**src/rtl/keypad_scan_ctrl.sv**
```systemverilog
// 4x4 matrix keypad scanner with per-key debounce and a 4-entry key-code FIFO.
// Optional auto-repeat while a key is held is enabled with `define KEYPAD_REPEAT_EN.
module keypad_scan_ctrl #(
    parameter int SCAN_DIV      = 1000,
    parameter int DEB_CYCLES    = 500,
    parameter int REPEAT_CYCLES = 50000
) (
    input  logic       clk,
    input  logic       rst,
    input  logic [3:0] row_in,
    output logic [3:0] col_out,
    output logic [3:0] key_code,
    output logic       key_valid,
    input  logic       key_rd,
    output logic       overflow
);

    localparam int DIV_W = (SCAN_DIV > 1) ? $clog2(SCAN_DIV) : 1;
    localparam int DEB_W = (DEB_CYCLES > 1) ? $clog2(DEB_CYCLES) : 1;
    localparam logic [DIV_W-1:0] DIV_LAST = DIV_W'(SCAN_DIV - 1);
    localparam logic [DEB_W-1:0] DEB_LAST = DEB_W'(DEB_CYCLES - 1);

    typedef enum logic [1:0] {SCAN, PRESS_DEB, HOLD, REL_DEB} state_e;

    state_e           state_q, state_d;
    logic [3:0]       sync1_q, rs_q;
    logic [1:0]       col_idx_q, col_idx_d;
    logic [1:0]       row_idx_q, row_idx_d;
    logic [DIV_W-1:0] div_cnt_q, div_cnt_d;
    logic [DEB_W-1:0] deb_cnt_q, deb_cnt_d;
    logic [3:0]       fifo_q [4];
    logic [1:0]       wr_ptr_q, wr_ptr_d;
    logic [1:0]       rd_ptr_q, rd_ptr_d;
    logic [2:0]       count_q, count_d;
    logic             overflow_q, overflow_d;

    logic       row_low, deb_done, push, pop, full, wr_en;
    logic [1:0] first_low;
    logic [3:0] push_code;

`ifdef KEYPAD_REPEAT_EN
    localparam int REP_W = (REPEAT_CYCLES > 1) ? $clog2(REPEAT_CYCLES) : 1;
    localparam logic [REP_W-1:0] REP_LAST = REP_W'(REPEAT_CYCLES - 1);
    logic [REP_W-1:0] rep_cnt_q, rep_cnt_d;
    logic             rep_fire;
`endif

    // NOTE: sequential state uses <= so every flop samples the pre-edge values, independent of statement order.
    always_ff @(posedge clk or posedge rst) begin
        if (rst) begin
            sync1_q    <= 4'hF;
            rs_q       <= 4'hF;
            state_q    <= SCAN;
            col_idx_q  <= '0;
            row_idx_q  <= '0;
            div_cnt_q  <= '0;
            deb_cnt_q  <= '0;
            wr_ptr_q   <= '0;
            rd_ptr_q   <= '0;
            count_q    <= '0;
            overflow_q <= 1'b0;
        end else begin
            sync1_q    <= row_in;
            rs_q       <= sync1_q;
            state_q    <= state_d;
            col_idx_q  <= col_idx_d;
            row_idx_q  <= row_idx_d;
            div_cnt_q  <= div_cnt_d;
            deb_cnt_q  <= deb_cnt_d;
            wr_ptr_q   <= wr_ptr_d;
            rd_ptr_q   <= rd_ptr_d;
            count_q    <= count_d;
            overflow_q <= overflow_d;
        end
    end

    // NOTE: FIFO storage has no reset; key_code is masked by key_valid so stale entries are never visible.
    always_ff @(posedge clk) begin
        if (wr_en) begin
            fifo_q[wr_ptr_q] <= push_code;
        end
    end

    // Lowest-index low row wins when several rows are active.
    always_comb begin
        first_low = 2'd0;
        for (int i = 3; i >= 0; i--) begin
            if (!rs_q[i]) begin
                first_low = 2'(i);
            end
        end
    end

    assign row_low  = !rs_q[row_idx_q];
    assign deb_done = (deb_cnt_q == DEB_LAST);

    // NOTE: every always_comb output gets a default first so no path leaves it unassigned (no latch).
    always_comb begin
        state_d   = state_q;
        col_idx_d = col_idx_q;
        row_idx_d = row_idx_q;
        div_cnt_d = div_cnt_q;
        deb_cnt_d = deb_cnt_q;
        case (state_q)
            SCAN: begin
                if (div_cnt_q == DIV_LAST) begin
                    div_cnt_d = '0;
                    if (rs_q == 4'hF) begin
                        col_idx_d = col_idx_q + 2'd1;
                    end else begin
                        row_idx_d = first_low;
                        deb_cnt_d = '0;
                        state_d   = PRESS_DEB;
                    end
                end else begin
                    div_cnt_d = div_cnt_q + 1'b1;
                end
            end
            PRESS_DEB: begin
                if (!row_low) begin
                    state_d   = SCAN;
                    col_idx_d = col_idx_q + 2'd1;
                    deb_cnt_d = '0;
                end else if (deb_done) begin
                    state_d   = HOLD;
                    deb_cnt_d = '0;
                end else begin
                    deb_cnt_d = deb_cnt_q + 1'b1;
                end
            end
            HOLD: begin
                if (!row_low) begin
                    state_d   = REL_DEB;
                    deb_cnt_d = '0;
                end
            end
            REL_DEB: begin
                if (row_low) begin
                    state_d   = HOLD;
                    deb_cnt_d = '0;
                end else if (deb_done) begin
                    state_d   = SCAN;
                    col_idx_d = col_idx_q + 2'd1;
                    deb_cnt_d = '0;
                end else begin
                    deb_cnt_d = deb_cnt_q + 1'b1;
                end
            end
            default: state_d = SCAN;
        endcase
    end

`ifdef KEYPAD_REPEAT_EN
    always_ff @(posedge clk or posedge rst) begin
        if (rst) begin
            rep_cnt_q <= '0;
        end else begin
            rep_cnt_q <= rep_cnt_d;
        end
    end

    // Repeat interval restarts on every push and clears whenever the key is not held.
    always_comb begin
        rep_cnt_d = '0;
        rep_fire  = 1'b0;
        if (state_q == HOLD && row_low) begin
            if (rep_cnt_q == REP_LAST) begin
                rep_fire = 1'b1;
            end else begin
                rep_cnt_d = rep_cnt_q + 1'b1;
            end
        end
    end
`endif

    always_comb begin
        col_out   = ~(4'b0001 << col_idx_q);
        push_code = {col_idx_q, row_idx_q};
        push      = (state_q == PRESS_DEB) && row_low && deb_done;
`ifdef KEYPAD_REPEAT_EN
        push      = push || rep_fire;
`endif
    end

    // A pop frees the head slot in the same edge, so a push into a full FIFO still lands.
    always_comb begin
        full       = (count_q == 3'd4);
        pop        = key_rd && (count_q != 3'd0);
        wr_en      = push && (!full || pop);
        wr_ptr_d   = wr_en ? wr_ptr_q + 2'd1 : wr_ptr_q;
        rd_ptr_d   = pop ? rd_ptr_q + 2'd1 : rd_ptr_q;
        count_d    = count_q;
        if (wr_en && !pop) begin
            count_d = count_q + 3'd1;
        end else if (!wr_en && pop) begin
            count_d = count_q - 3'd1;
        end
        overflow_d = overflow_q || (push && full && !pop);
    end

    assign key_valid = (count_q != 3'd0);
    assign key_code  = key_valid ? fifo_q[rd_ptr_q] : 4'h0;
    assign overflow  = overflow_q;

endmodule

```
**config.mk**
```make
export PLATFORM = asap7
export DESIGN_NAME = keypad_scan_ctrl
export DESIGN_NICKNAME = d
export VERILOG_FILES = /design/src/rtl/keypad_scan_ctrl.sv
export SDC_FILE = /design/constraint.sdc
export NUM_CORES = 1
export LEC_CHECK = 0
export BUFFER_PORTS_ARGS = -buffer_cell BUFx2_ASAP7_75t_R
export CAP_MARGIN = 25
export CORE_UTILIZATION = 45
export CORNER = TC
export CTS_CLUSTER_DIAMETER = 20
export DETAILED_ROUTE_END_ITERATION = 12
export GPL_ROUTABILITY_DRIVEN = 1
export GPL_TIMING_DRIVEN = 0
export PLACE_DENSITY = 0.74
export RECOVER_POWER = 25
export SLEW_MARGIN = 20
export SYNTH_ARGS = -nofsm -noshare
export SYNTH_HDL_FRONTEND = slang
export SYNTH_SLANG_ARGS = --single-unit
export TNS_END_PERCENT = 5
```
**constraint.sdc**
```tcl
# times in ps, capacitances in fF
create_clock -name clk -period 355 [get_ports clk]
set_clock_uncertainty 15 [all_clocks]
set_input_delay 17.75 -clock clk [delete_from_list [all_inputs] [get_ports clk]]
set_output_delay 17.75 -clock clk [all_outputs]
set_load 1 [all_outputs]
```
==> results.sh, run 1 <==
export IMPL_status="finished, final reports clean"
export IMPL_synth_top_flop_cell="DFFASRHQNx1"
export IMPL_io_pins=17
export IMPL_power_share_clock_pct=42.1
export IMPL_m3_length_um=367
export IMPL_hold_viol_final=0
export IMPL_num_nets_final=394
export IMPL_synth_top_area_share_pct=37.1
export IMPL_worstPathRequired_ps=385
export IMPL_p_int_mw=0.331
export IMPL_min_period_ps=348
export IMPL_cts_tree="built"
export IMPL_seqPwrFrac_pct=34.4
export IMPL_slowest_stage="DFFASRHQNx1"
export IMPL_path_class="register to register"
export IMPL_syn_inst=282
export IMPL_path_cells="OR4x1 > OR4x1 > OR3x1 > OA211x2 > BUFx6f > BUFx12f > OAI21x1 > OA211x2"
export IMPL_vias_per_cell=6.12
export IMPL_switchingPower_mw=0.144
export IMPL_synth_area_sq_um=41.9
export IMPL_setup_viol=0
export IMPL_synth_most_common_cell="DFFASRHQNx1"
export IMPL_startpoint_type="register"
export IMPL_wl_per_cell_um=1.49
export IMPL_dieWidth_um=11.7
export IMPL_cellLeakagePower_nw=44.8
export IMPL_grt_pass1_wl_um=1170
export IMPL_drive_above_1_share_pct=40.3
export IMPL_crit_fanout=10
export IMPL_dpl_hpwl_um=461
export IMPL_max_vdd_ir_drop_uv=3350
export IMPL_worstMarginPinSlew_ps=78.0
export IMPL_drc=0
export IMPL_gp_congestion=0.537
export IMPL_grt_max_degree=16
export IMPL_finalCritPeriodShare_pct=98.1
export IMPL_die_y_um=11.7
export IMPL_synth_area_leaders="DFFASRHQNx1 37%, DFFHQNx1 11%, NAND2x1 7.1%"
export IMPL_antenna_cells=0
export IMPL_dpl_instance_area_sq_um=47.3
export IMPL_fill_cells=457
export IMPL_grt_ovfl_total=0
export IMPL_timing_final_ws_setup_ps=6.66
export IMPL_wl_um=690
export IMPL_ys_ff_latch=57
export IMPL_pwr_share_comb_pct=23.4
export IMPL_core_rowCount=35
export IMPL_cts_root_buffer="BUFx2"
export IMPL_cp_top_family="simple AND/OR/NAND/NOR gates"
export IMPL_ys_types=27
export IMPL_yosys_warnings=1
export IMPL_final_util_pct=57.9
export IMPL_arrival_ps=379
export IMPL_postRouteAntennaNets=0
export IMPL_avgSynthCellArea_sq_um=0.149
export IMPL_pre_cts_slack_ps=-5.82
export IMPL_max_freq_ghz=2.87
export IMPL_cpPeakStageDelay_ps=71
export IMPL_wl_m4_um=32
export IMPL_sw_frac_of_total_pct=30.3
export IMPL_vias=2827
export IMPL_final_cell_area_sq_um=52.6
export IMPL_drt_pass1_iterations=3
export IMPL_numClockSinks=57
export IMPL_cp_num_buf_inv=2
export IMPL_p_per_area_nw_per_um2=9020
export IMPL_insertion_delay_ps=64
export IMPL_synthTopCellsByCount="41 x DFFASRHQNx1, 34 x NAND2x1, 28 x INVx1, 26 x OA21x2"
export IMPL_wl_m2_um=272
export IMPL_slew_headroom_pct=75.6
export IMPL_yosysTopAreaCell="DFFASRHQNx1"
export IMPL_cts_max_path_buffers=2
export IMPL_coreArea_sq_um=90.8
export IMPL_maxSlewViolCount=0
export IMPL_yosysSeqAreaShare_pct=48.2
export IMPL_die_area_sq_um=136
export IMPL_maxCapViolations=0
export IMPL_clkSlewWorstSetupHoldPaths_ps=37
export IMPL_end_kind="register"
export IMPL_syn_to_final_growth_pct=25.5
export IMPL_first_global_vias=2717
export IMPL_ys_async_sr_fraction_pct=71.9
export IMPL_h_tree_depth=3
export IMPL_cts_buffers=9
export IMPL_hold_class="primary input to register"
export IMPL_start_util_pct=46.2
export IMPL_drtIter0Drc=55
export IMPL_grt_usage_pct=6.54
export IMPL_port_buffers=16
## through the flow
step                      cells  total power [mW]  TNS, ps  hold WS [ps]
after global placement      408             0.275    -1.76          8.13
after CTS                   454             0.477        0          1.26
after floorplan             322             0.255        0         -7.63
after detailed placement    410             0.278    -19.3          8.24
after global routing        462             0.489    -3.17         0.959
final                       462             0.475        0          3.03
## final timing paths
| kind | cells past startpoint | slack (ps) | start | endpoint |
|---|---|---|---|---|
| max in group asynchronous | 6 | 244 | rst | sync1_q[1] |
| worst max register to register | 8 | 7 | div_cnt_q[9] | deb_cnt_q[2] |
| worst min-delay path | 5 | 3 | key_rd | count_q[2] |
| min in group asynchronous | 6 | 21 | rst | col_idx_q[0] |
| worst max-delay path | 8 | 7 | div_cnt_q[9] | deb_cnt_q[2] |
| worst min register to register | 1 | 25 | sync1_q[1] | rs_q[1] |
## layer usage
metal	up-vias	GRT usage (%)	share of wire (%)
M1	1135	-	-
M2	1589	14.0	39
M3	83	13.7	53
M4	20	1.77	4.6
M5	0	2.33	2.6
M6	0	0	0
M7	-	0	0
## power by group through the flow
stage	clock, mW	combinational, mW	sequential, mW
2_1_floorplan	0	0.0870	0.168
3_3_place_gp	0	0.106	0.169
3_5_place_dp	0	0.108	0.169
4_1_cts	0.201	0.113	0.164
5_1_grt	0.207	0.118	0.165
6_report	0.200	0.111	0.163
## placed cells by master, fill, tap and decap left out, types with 9 or more instances in the layout
cell and instances:
NAND2x1 34, BUFx2 61, INVx1 28, AND2x2 11
OA211x2 15, TIEHIx1 41, BUFx3 10, DFFHQNx1 16
AND3x1 10, OR4x1 10, OA21x2 26, DFFASRHQNx1 41
OAI21x1 16, OR3x1 9
## timing repair
item / 4_1_cts / 5_1_grt
resized for setup: 1 / 3
setup buffers: 3 / 8
pin swaps: 0 / 2
endpoints found under the setup margin: 14 / 7
hold buffers: 25 / 0
endpoints found under the hold margin: 49 / 0
## flip-flops by register name, summed over array words and instances, names as in the netlist
| name | count |
|---|---|
| rs_q | 4 |
| col_idx_q | 2 |
| fifo_q | 16 |
| state_q | 2 |
| deb_cnt_q | 9 |
| overflow | 1 |
| rd_ptr_q | 2 |
| wr_ptr_q | 2 |
| row_idx_q | 2 |
| div_cnt_q | 10 |
| sync1_q | 4 |
| count_q | 3 |
## worst min-delay path: stages
cell and delay (ps):
BUFx2 13, BUFx2 23, OR2x2 24, OAI21x1 9, AND3x1 16
## logic make-up (layout without fill, tap and decap cells)
kind of cell              count (synthesis)  after routing  synth area share, %
and+or+nand+nor                         100            100                 22.2
AOI/OAI and AO/OA                        70             70                 18.8
DFF                                      57             57                 48.2
buffers and inverters                    40            110                 5.35
xor gates and xnor gates                 14             14                 5.35
other                                     1             41                0.104
## final cells by class
cell class	count	area, sq um	area share, %
flip-flops and latches	57	20.2	38.4
multi-input cells	184	19.4	36.9
repair buffers	54	4.13	7.84
well taps	70	2.04	3.88
clock buffers	12	1.97	3.74
tie cells	41	1.79	3.41
inverters	28	1.22	2.33
plain buffers	12	1.21	2.30
clock inverters	4	0.598	1.14
Note: power is estimated with default switching activity, not from simulation.
==> run 2: changes to the inputs <==
--- a/config.mk
+++ b/config.mk
@@ -13,6 +13,7 @@
 export DETAILED_ROUTE_END_ITERATION = 12
 export GPL_ROUTABILITY_DRIVEN = 1
 export GPL_TIMING_DRIVEN = 0
+export HOLD_SLACK_MARGIN = 10.0
 export PLACE_DENSITY = 0.74
 export RECOVER_POWER = 25
 export SLEW_MARGIN = 20
==> constraint.sdc (replaced) <==
# times in ps, capacitances in fF
create_clock -name clk -period 395 [get_ports clk]
set_clock_uncertainty 15 [all_clocks]
set_input_delay 19.75 -clock clk [delete_from_list [all_inputs] [get_ports clk]]
set_output_delay 19.75 -clock clk [all_outputs]
set_load 1 [all_outputs]
==> run 2 against run 1 <==
Cell count fell by 1.7%. Critical path type unchanged. Global-route usage stayed put. Sequential cell count stayed put. Maximum frequency down 6.2%. Utilization shrank 1.1 points. Die area unchanged. Largest power group unchanged. Critical path depth did not move. Setup slack better by 17 ps.
==> results.sh, run 2 (same netlist as run 1, synthesis figures left out) <==
export IMPL_cellLeakagePower_nw=42.0
export IMPL_final_util_pct=56.9
export IMPL_insertion_delay_ps=64
export IMPL_pwr_share_comb_pct=23.5
export IMPL_top_regs="fifo_q: 16 flops, div_cnt_q: 10 flops, deb_cnt_q: 9 flops"
export IMPL_startpoint_type="register"
export IMPL_hold_class="primary input to register"
export IMPL_cts_tree="built"
export IMPL_wl_m4_um=32
export IMPL_largest_register="fifo_q"
export IMPL_syn_to_final_growth_pct=23.2
export IMPL_drc=0
export IMPL_most_common_layout_cells="65 x BUFx2, 41 x DFFASRHQNx1, 41 x TIEHIx1"
export IMPL_arrival_ps=401
export IMPL_die_area_sq_um=136
export IMPL_wl_per_cell_um=1.49
export IMPL_p_per_area_nw_per_um2=8260
export IMPL_dpl_instance_area_sq_um=47.3
export IMPL_grt_max_degree=16
export IMPL_grt_usage_pct=6.54
export IMPL_grt_ovfl_total=0
export IMPL_postRouteAntennaNets=0
export IMPL_min_period_ps=371
export IMPL_sw_frac_of_total_pct=30.2
export IMPL_final_common_cell="BUFx2"
export IMPL_whs_ps=21.4
export IMPL_end_kind="register"
export IMPL_switchingPower_mw=0.129
export IMPL_power_share_clock_pct=42.0
export IMPL_m3_length_um=357
export IMPL_cp_num_buf_inv=2
export IMPL_worstPathRequired_ps=425
export IMPL_slew_headroom_pct=76.1
export IMPL_max_vdd_ir_drop_uv=3000
export IMPL_seqPwrFrac_pct=34.4
export IMPL_drt_pass1_iterations=3
export IMPL_hold_viol_final=0
export IMPL_max_freq_ghz=2.69
export IMPL_num_nets_final=386
export IMPL_path_class="register to register"
export IMPL_io_pins=17
export IMPL_regArea_sq_um=20.2
export IMPL_vias_per_cell=6.10
export IMPL_maxSlewViolCount=0
export IMPL_h_tree_depth=3
export IMPL_fin_setup_tns_ps=0
export IMPL_p_int_mw=0.298
export IMPL_cts_root_buffer="BUFx2"
export IMPL_dieWidth_um=11.7
export IMPL_rsz0062_at_grt="no"
export IMPL_core_rowCount=35
export IMPL_maxCapViolations=0
export IMPL_grt_pass1_wl_um=1170
export IMPL_first_global_vias=2715
export IMPL_wl_um=675
export IMPL_start_util_pct=46.2
export IMPL_multi_input_area_sq_um=19.4
export IMPL_vias=2769
export IMPL_clkSlewWorstSetupHoldPaths_ps=37
export IMPL_cp_top_family="simple AND/OR/NAND/NOR gates"
export IMPL_cts_max_path_buffers=2
export IMPL_final_cell_area_sq_um=51.6
export IMPL_path_cells="OR4x1 > OR4x1 > OR3x1 > OA211x2 > BUFx6f > BUFx6f > OAI21x1 > OA211x2"
export IMPL_die_y_um=11.7
export IMPL_coreArea_sq_um=90.8
export IMPL_cts_buffers=9
export IMPL_slowest_stage="DFFASRHQNx1"
export IMPL_cts_setup_buffers=0
export IMPL_antenna_cells=0
export IMPL_gp_congestion=0.537
export IMPL_drtIter0Drc=55
export IMPL_port_buffers=16
export IMPL_crit_fanout=10
export IMPL_drive_above_1_share_pct=39.1
export IMPL_cpPeakStageDelay_ps=84
export IMPL_wl_m2_um=267
export IMPL_numClockSinks=57
export IMPL_fill_cells=454
export IMPL_largest_reg_flops=16
export IMPL_finalCritPeriodShare_pct=94.0
export IMPL_status="finished, final reports clean"
export IMPL_worstMarginPinSlew_ps=76.4
export IMPL_dpl_hpwl_um=461
export IMPL_setup_viol=0
==> run 2: layer usage <==
layer | GRT usage (%) | vias up | part of all wire, %
M1 | - | 1119 | -
M2 | 14.2 | 1549 | 40
M3 | 13.6 | 83 | 53
M4 | 1.77 | 18 | 4.7
M5 | 2.33 | 0 | 2.5
M6 | 0 | 0 | 0
M7 | 0 | - | 0
==> run 2: power groups by stage <==
stage / logic [mW] / clock network [mW] / registers (mW)
final: 0.100 / 0.179 / 0.147
after global routing: 0.107 / 0.185 / 0.148
after CTS: 0.102 / 0.180 / 0.147
after detailed placement: 0.0973 / 0 / 0.152
after global placement: 0.0950 / 0 / 0.152
after floorplan: 0.0782 / 0 / 0.151
==> run 2: worst reg2reg max path, stage by stage, from the launching register on <==
cell	delay, ps
DFFASRHQNx1	84
OR4x1	50
OR4x1	45
OR3x1	30
OA211x2	37
BUFx6f	24
BUFx6f	24
OAI21x1	14
OA211x2	28
==> run 2: worst paths after layout <==
| kind | start | to | slack, ps | cells after the start |
|---|---|---|---|---|
| min | row_in[1] | sync1_q[1] | 21 | 6 |
| min in group asynchronous | rst | col_idx_q[0] | 40 | 7 |
| max reg2reg | div_cnt_q[2] | deb_cnt_q[2] | 24 | 8 |
| max in group asynchronous | rst | rs_q[2] | 267 | 7 |
| max | div_cnt_q[2] | deb_cnt_q[2] | 24 | 8 |
| min reg2reg | sync1_q[1] | rs_q[1] | 25 | 1 |
==> run 2: what timing repair did <==
item	CTS	global route
endpoints found under the setup margin	0	0
gates resized for setup	0	0
hold buffers	28	0
hold endpoints to repair	51	0
==> run 2: layout make-up <==
class	instances	area share (%)
Sequential cell	57	39.1
Inverter	28	2.37
Clock buffer	12	3.81
Buffer	12	1.98
Multi-Input combinational cell	184	37.6
Timing Repair Buffer	46	6.49
Tie cell	41	3.47
Clock inverter	4	1.16
Tap cell	70	3.95
==> run 2: through the flow <==
stage | setup WS, ps | std cells | power (mW)
detailed placement | 34.2 | 410 | 0.250
finish | 23.6 | 454 | 0.427
global placement | 38.7 | 408 | 0.247
CTS | 24.7 | 454 | 0.430
floorplan | 54.0 | 322 | 0.229
global route | 14.5 | 454 | 0.440
==> run 3: changes to the inputs <==
--- a/config.mk
+++ b/config.mk
@@ -6,9 +6,10 @@
 export NUM_CORES = 1
 export LEC_CHECK = 0
 export BUFFER_PORTS_ARGS = -buffer_cell BUFx2_ASAP7_75t_R
-export CAP_MARGIN = 25
+export CAP_MARGIN = 5
 export CORE_UTILIZATION = 45
 export CORNER = TC
+export CTS_BUF_LIST = BUFx2_ASAP7_75t_R
 export CTS_CLUSTER_DIAMETER = 20
 export DETAILED_ROUTE_END_ITERATION = 12
 export GPL_ROUTABILITY_DRIVEN = 1
==> run 3 against run 2 <==
First-iteration DRC count grew 15%. Register-to-register slack hardly changed. Sequential cell count unchanged. Count of clock-buffer cells in the layout is 3 lower. Die area stayed put. Worst hold slack lost 0.17 ps. Sequential share of layout area rose by 0.81 points. Via count stayed put. Non-clock buffer count unchanged. Clock power fell by 40%. Sequential power barely moved. Critical path type unchanged. Largest power group is now registers.
==> results.sh, run 3 (same netlist as run 1, synthesis figures left out) <==
export IMPL_cts_max_path_buffers=2
export IMPL_min_period_ps=372
export IMPL_crit_end="deb_cnt_q[2]"
export IMPL_cts_setup_buffers=0
export IMPL_max_freq_ghz=2.69
export IMPL_cts_buffers=9
export IMPL_die_y_um=11.7
export IMPL_insertion_delay_ps=65
export IMPL_vias_per_cell=6.10
export IMPL_hold_class="primary input to register"
export IMPL_seqPwrFrac_pct=41.3
export IMPL_dieWidth_um=11.7
export IMPL_wl_per_cell_um=1.49
export IMPL_postRouteAntennaNets=0
export IMPL_drc=0
export IMPL_die_area_sq_um=136
export IMPL_cellLeakagePower_nw=40.1
export IMPL_h_tree_depth=3
export IMPL_p_per_area_nw_per_um2=7030
export IMPL_numClockSinks=57
export IMPL_end_kind="register"
export IMPL_start_util_pct=46.2
export IMPL_reg2reg_from="div_cnt_q[2]"
export IMPL_antenna_cells=0
export IMPL_dpl_hpwl_um=461
export IMPL_crit_fanout=10
export IMPL_finalCritPeriodShare_pct=94.1
export IMPL_drtIter0Drc=63
export IMPL_path_class="register to register"
export IMPL_gp_congestion=0.537
export IMPL_max_vdd_ir_drop_uv=2590
export IMPL_num_nets_final=386
export IMPL_grt_pass1_wl_um=1170
export IMPL_maxSlewViolCount=0
export IMPL_cts_root_buffer="BUFx2"
export IMPL_p_int_mw=0.226
export IMPL_drive_above_1_share_pct=39.1
export IMPL_worstSetupStartpoint="div_cnt_q[2]"
export IMPL_coreArea_sq_um=90.8
export IMPL_switchingPower_mw=0.129
export IMPL_largest_reg_flops=16
export IMPL_fin_setup_tns_ps=0
export IMPL_wl_um=675
export IMPL_grt_usage_pct=6.53
export IMPL_power_share_clock_pct=30.4
export IMPL_maxCapViolations=0
export IMPL_first_global_vias=2710
export IMPL_grt_max_degree=16
export IMPL_most_common_layout_cells="65 x BUFx2, 41 x DFFASRHQNx1, 41 x TIEHIx1"
export IMPL_rsz0062_at_grt="no"
export IMPL_drt_pass1_iterations=3
export IMPL_startpoint_type="register"
export IMPL_arrival_ps=402
export IMPL_io_pins=17
export IMPL_slew_headroom_pct=76.1
export IMPL_syn_to_final_growth_pct=20.7
export IMPL_final_util_pct=55.7
export IMPL_worstPathRequired_ps=425
export IMPL_cts_tree="built"
export IMPL_pwr_share_comb_pct=28.3
export IMPL_worstMarginPinSlew_ps=76.6
export IMPL_ff2ff_setup_slack_ps=23
export IMPL_grt_ovfl_total=0
export IMPL_r2r_cells=8
export IMPL_core_rowCount=35
export IMPL_final_common_cell="BUFx2"
export IMPL_cts_resized=0
export IMPL_sw_frac_of_total_pct=36.3
export IMPL_top_regs="fifo_q: 16 flops, div_cnt_q: 10 flops, deb_cnt_q: 9 flops"
export IMPL_port_buffers=16
export IMPL_status="finished, final reports clean"
export IMPL_holdPathStages=6
export IMPL_vias=2769
export IMPL_hold_viol_final=0
export IMPL_clkSlewWorstSetupHoldPaths_ps=36
export IMPL_r2r_end="deb_cnt_q[2]"
export IMPL_setup_viol=0
export IMPL_largest_register="fifo_q"
## run 3: layout make-up
class / instances / area [sq um]
repair buffers: 46 / 3.35
flip-flops and latches: 57 / 20.2
fillers: 464 / 40.2
clock inverters: 7 / 0.860
clock buffers: 9 / 0.656
multi-input cells: 184 / 19.4
plain buffers: 12 / 1.02
tie cells: 41 / 1.79
inverters: 28 / 1.22
well taps: 70 / 2.04
## run 3: routing by layer
| metal | vias up | wire length, um | GRT usage [%] | part of all wire [%] |
|---|---|---|---|---|
| M7 | - | 0 | 0 | 0 |
| M6 | 0 | 0 | 0 | 0 |
| M5 | 0 | 17 | 2.33 | 2.5 |
| M4 | 18 | 34 | 1.77 | 5.0 |
| M3 | 86 | 354 | 13.6 | 52 |
| M2 | 1546 | 268 | 14.2 | 40 |
| M1 | 1119 | - | - | - |
## run 3: through the flow
step                      hold WS [ps]  std cells  total power [mW]  instance area, sq um  setup slack (ps)
after CTS                         17.5        454             0.358                  50.8              24.8
after global routing              16.6        454             0.369                  50.6              14.6
final                             21.3        454             0.356                  50.6              23.2
after floorplan                  -5.63        322             0.229                  43.7              54.0
after global placement            10.1        408             0.247                  46.9              38.7
after detailed placement          10.2        410             0.250                  47.3              34.2
## run 3: power by group through the flow
stage | clock [mW] | combinational, mW | sequential [mW]
finish | 0.108 | 0.100 | 0.147
global route | 0.114 | 0.107 | 0.148
CTS | 0.109 | 0.102 | 0.147
detailed placement | 0 | 0.0973 | 0.152
global placement | 0 | 0.0950 | 0.152
floorplan | 0 | 0.0782 | 0.151
## run 3: how the worst min path moves through the flow
stage	slack (ps)	startpoint	end
6_report	21	row_in[3]	sync1_q[3]
3_5_place_dp	10	row_in[2]	sync1_q[2]
2_1_floorplan	-6	row_in[0]	sync1_q[0]
4_1_cts	18	row_in[2]	sync1_q[2]
3_3_place_gp	10	row_in[3]	sync1_q[3]
5_1_grt	17	row_in[0]	sync1_q[0]
## run 3: worst max-delay path, stage by stage, from the launching register on
cell and delay [ps]:
DFFASRHQNx1 84, OR4x1 50, OR4x1 45, OR3x1 30, OA211x2 37, BUFx6f 24
BUFx6f 24, OAI21x1 12, OA211x2 28
## run 3: repair_timing
action / 4_1_cts / 5_1_grt
setup endpoints to repair: 0 / 0
hold buffers: 28 / 0
hold endpoints to repair: 51 / 0
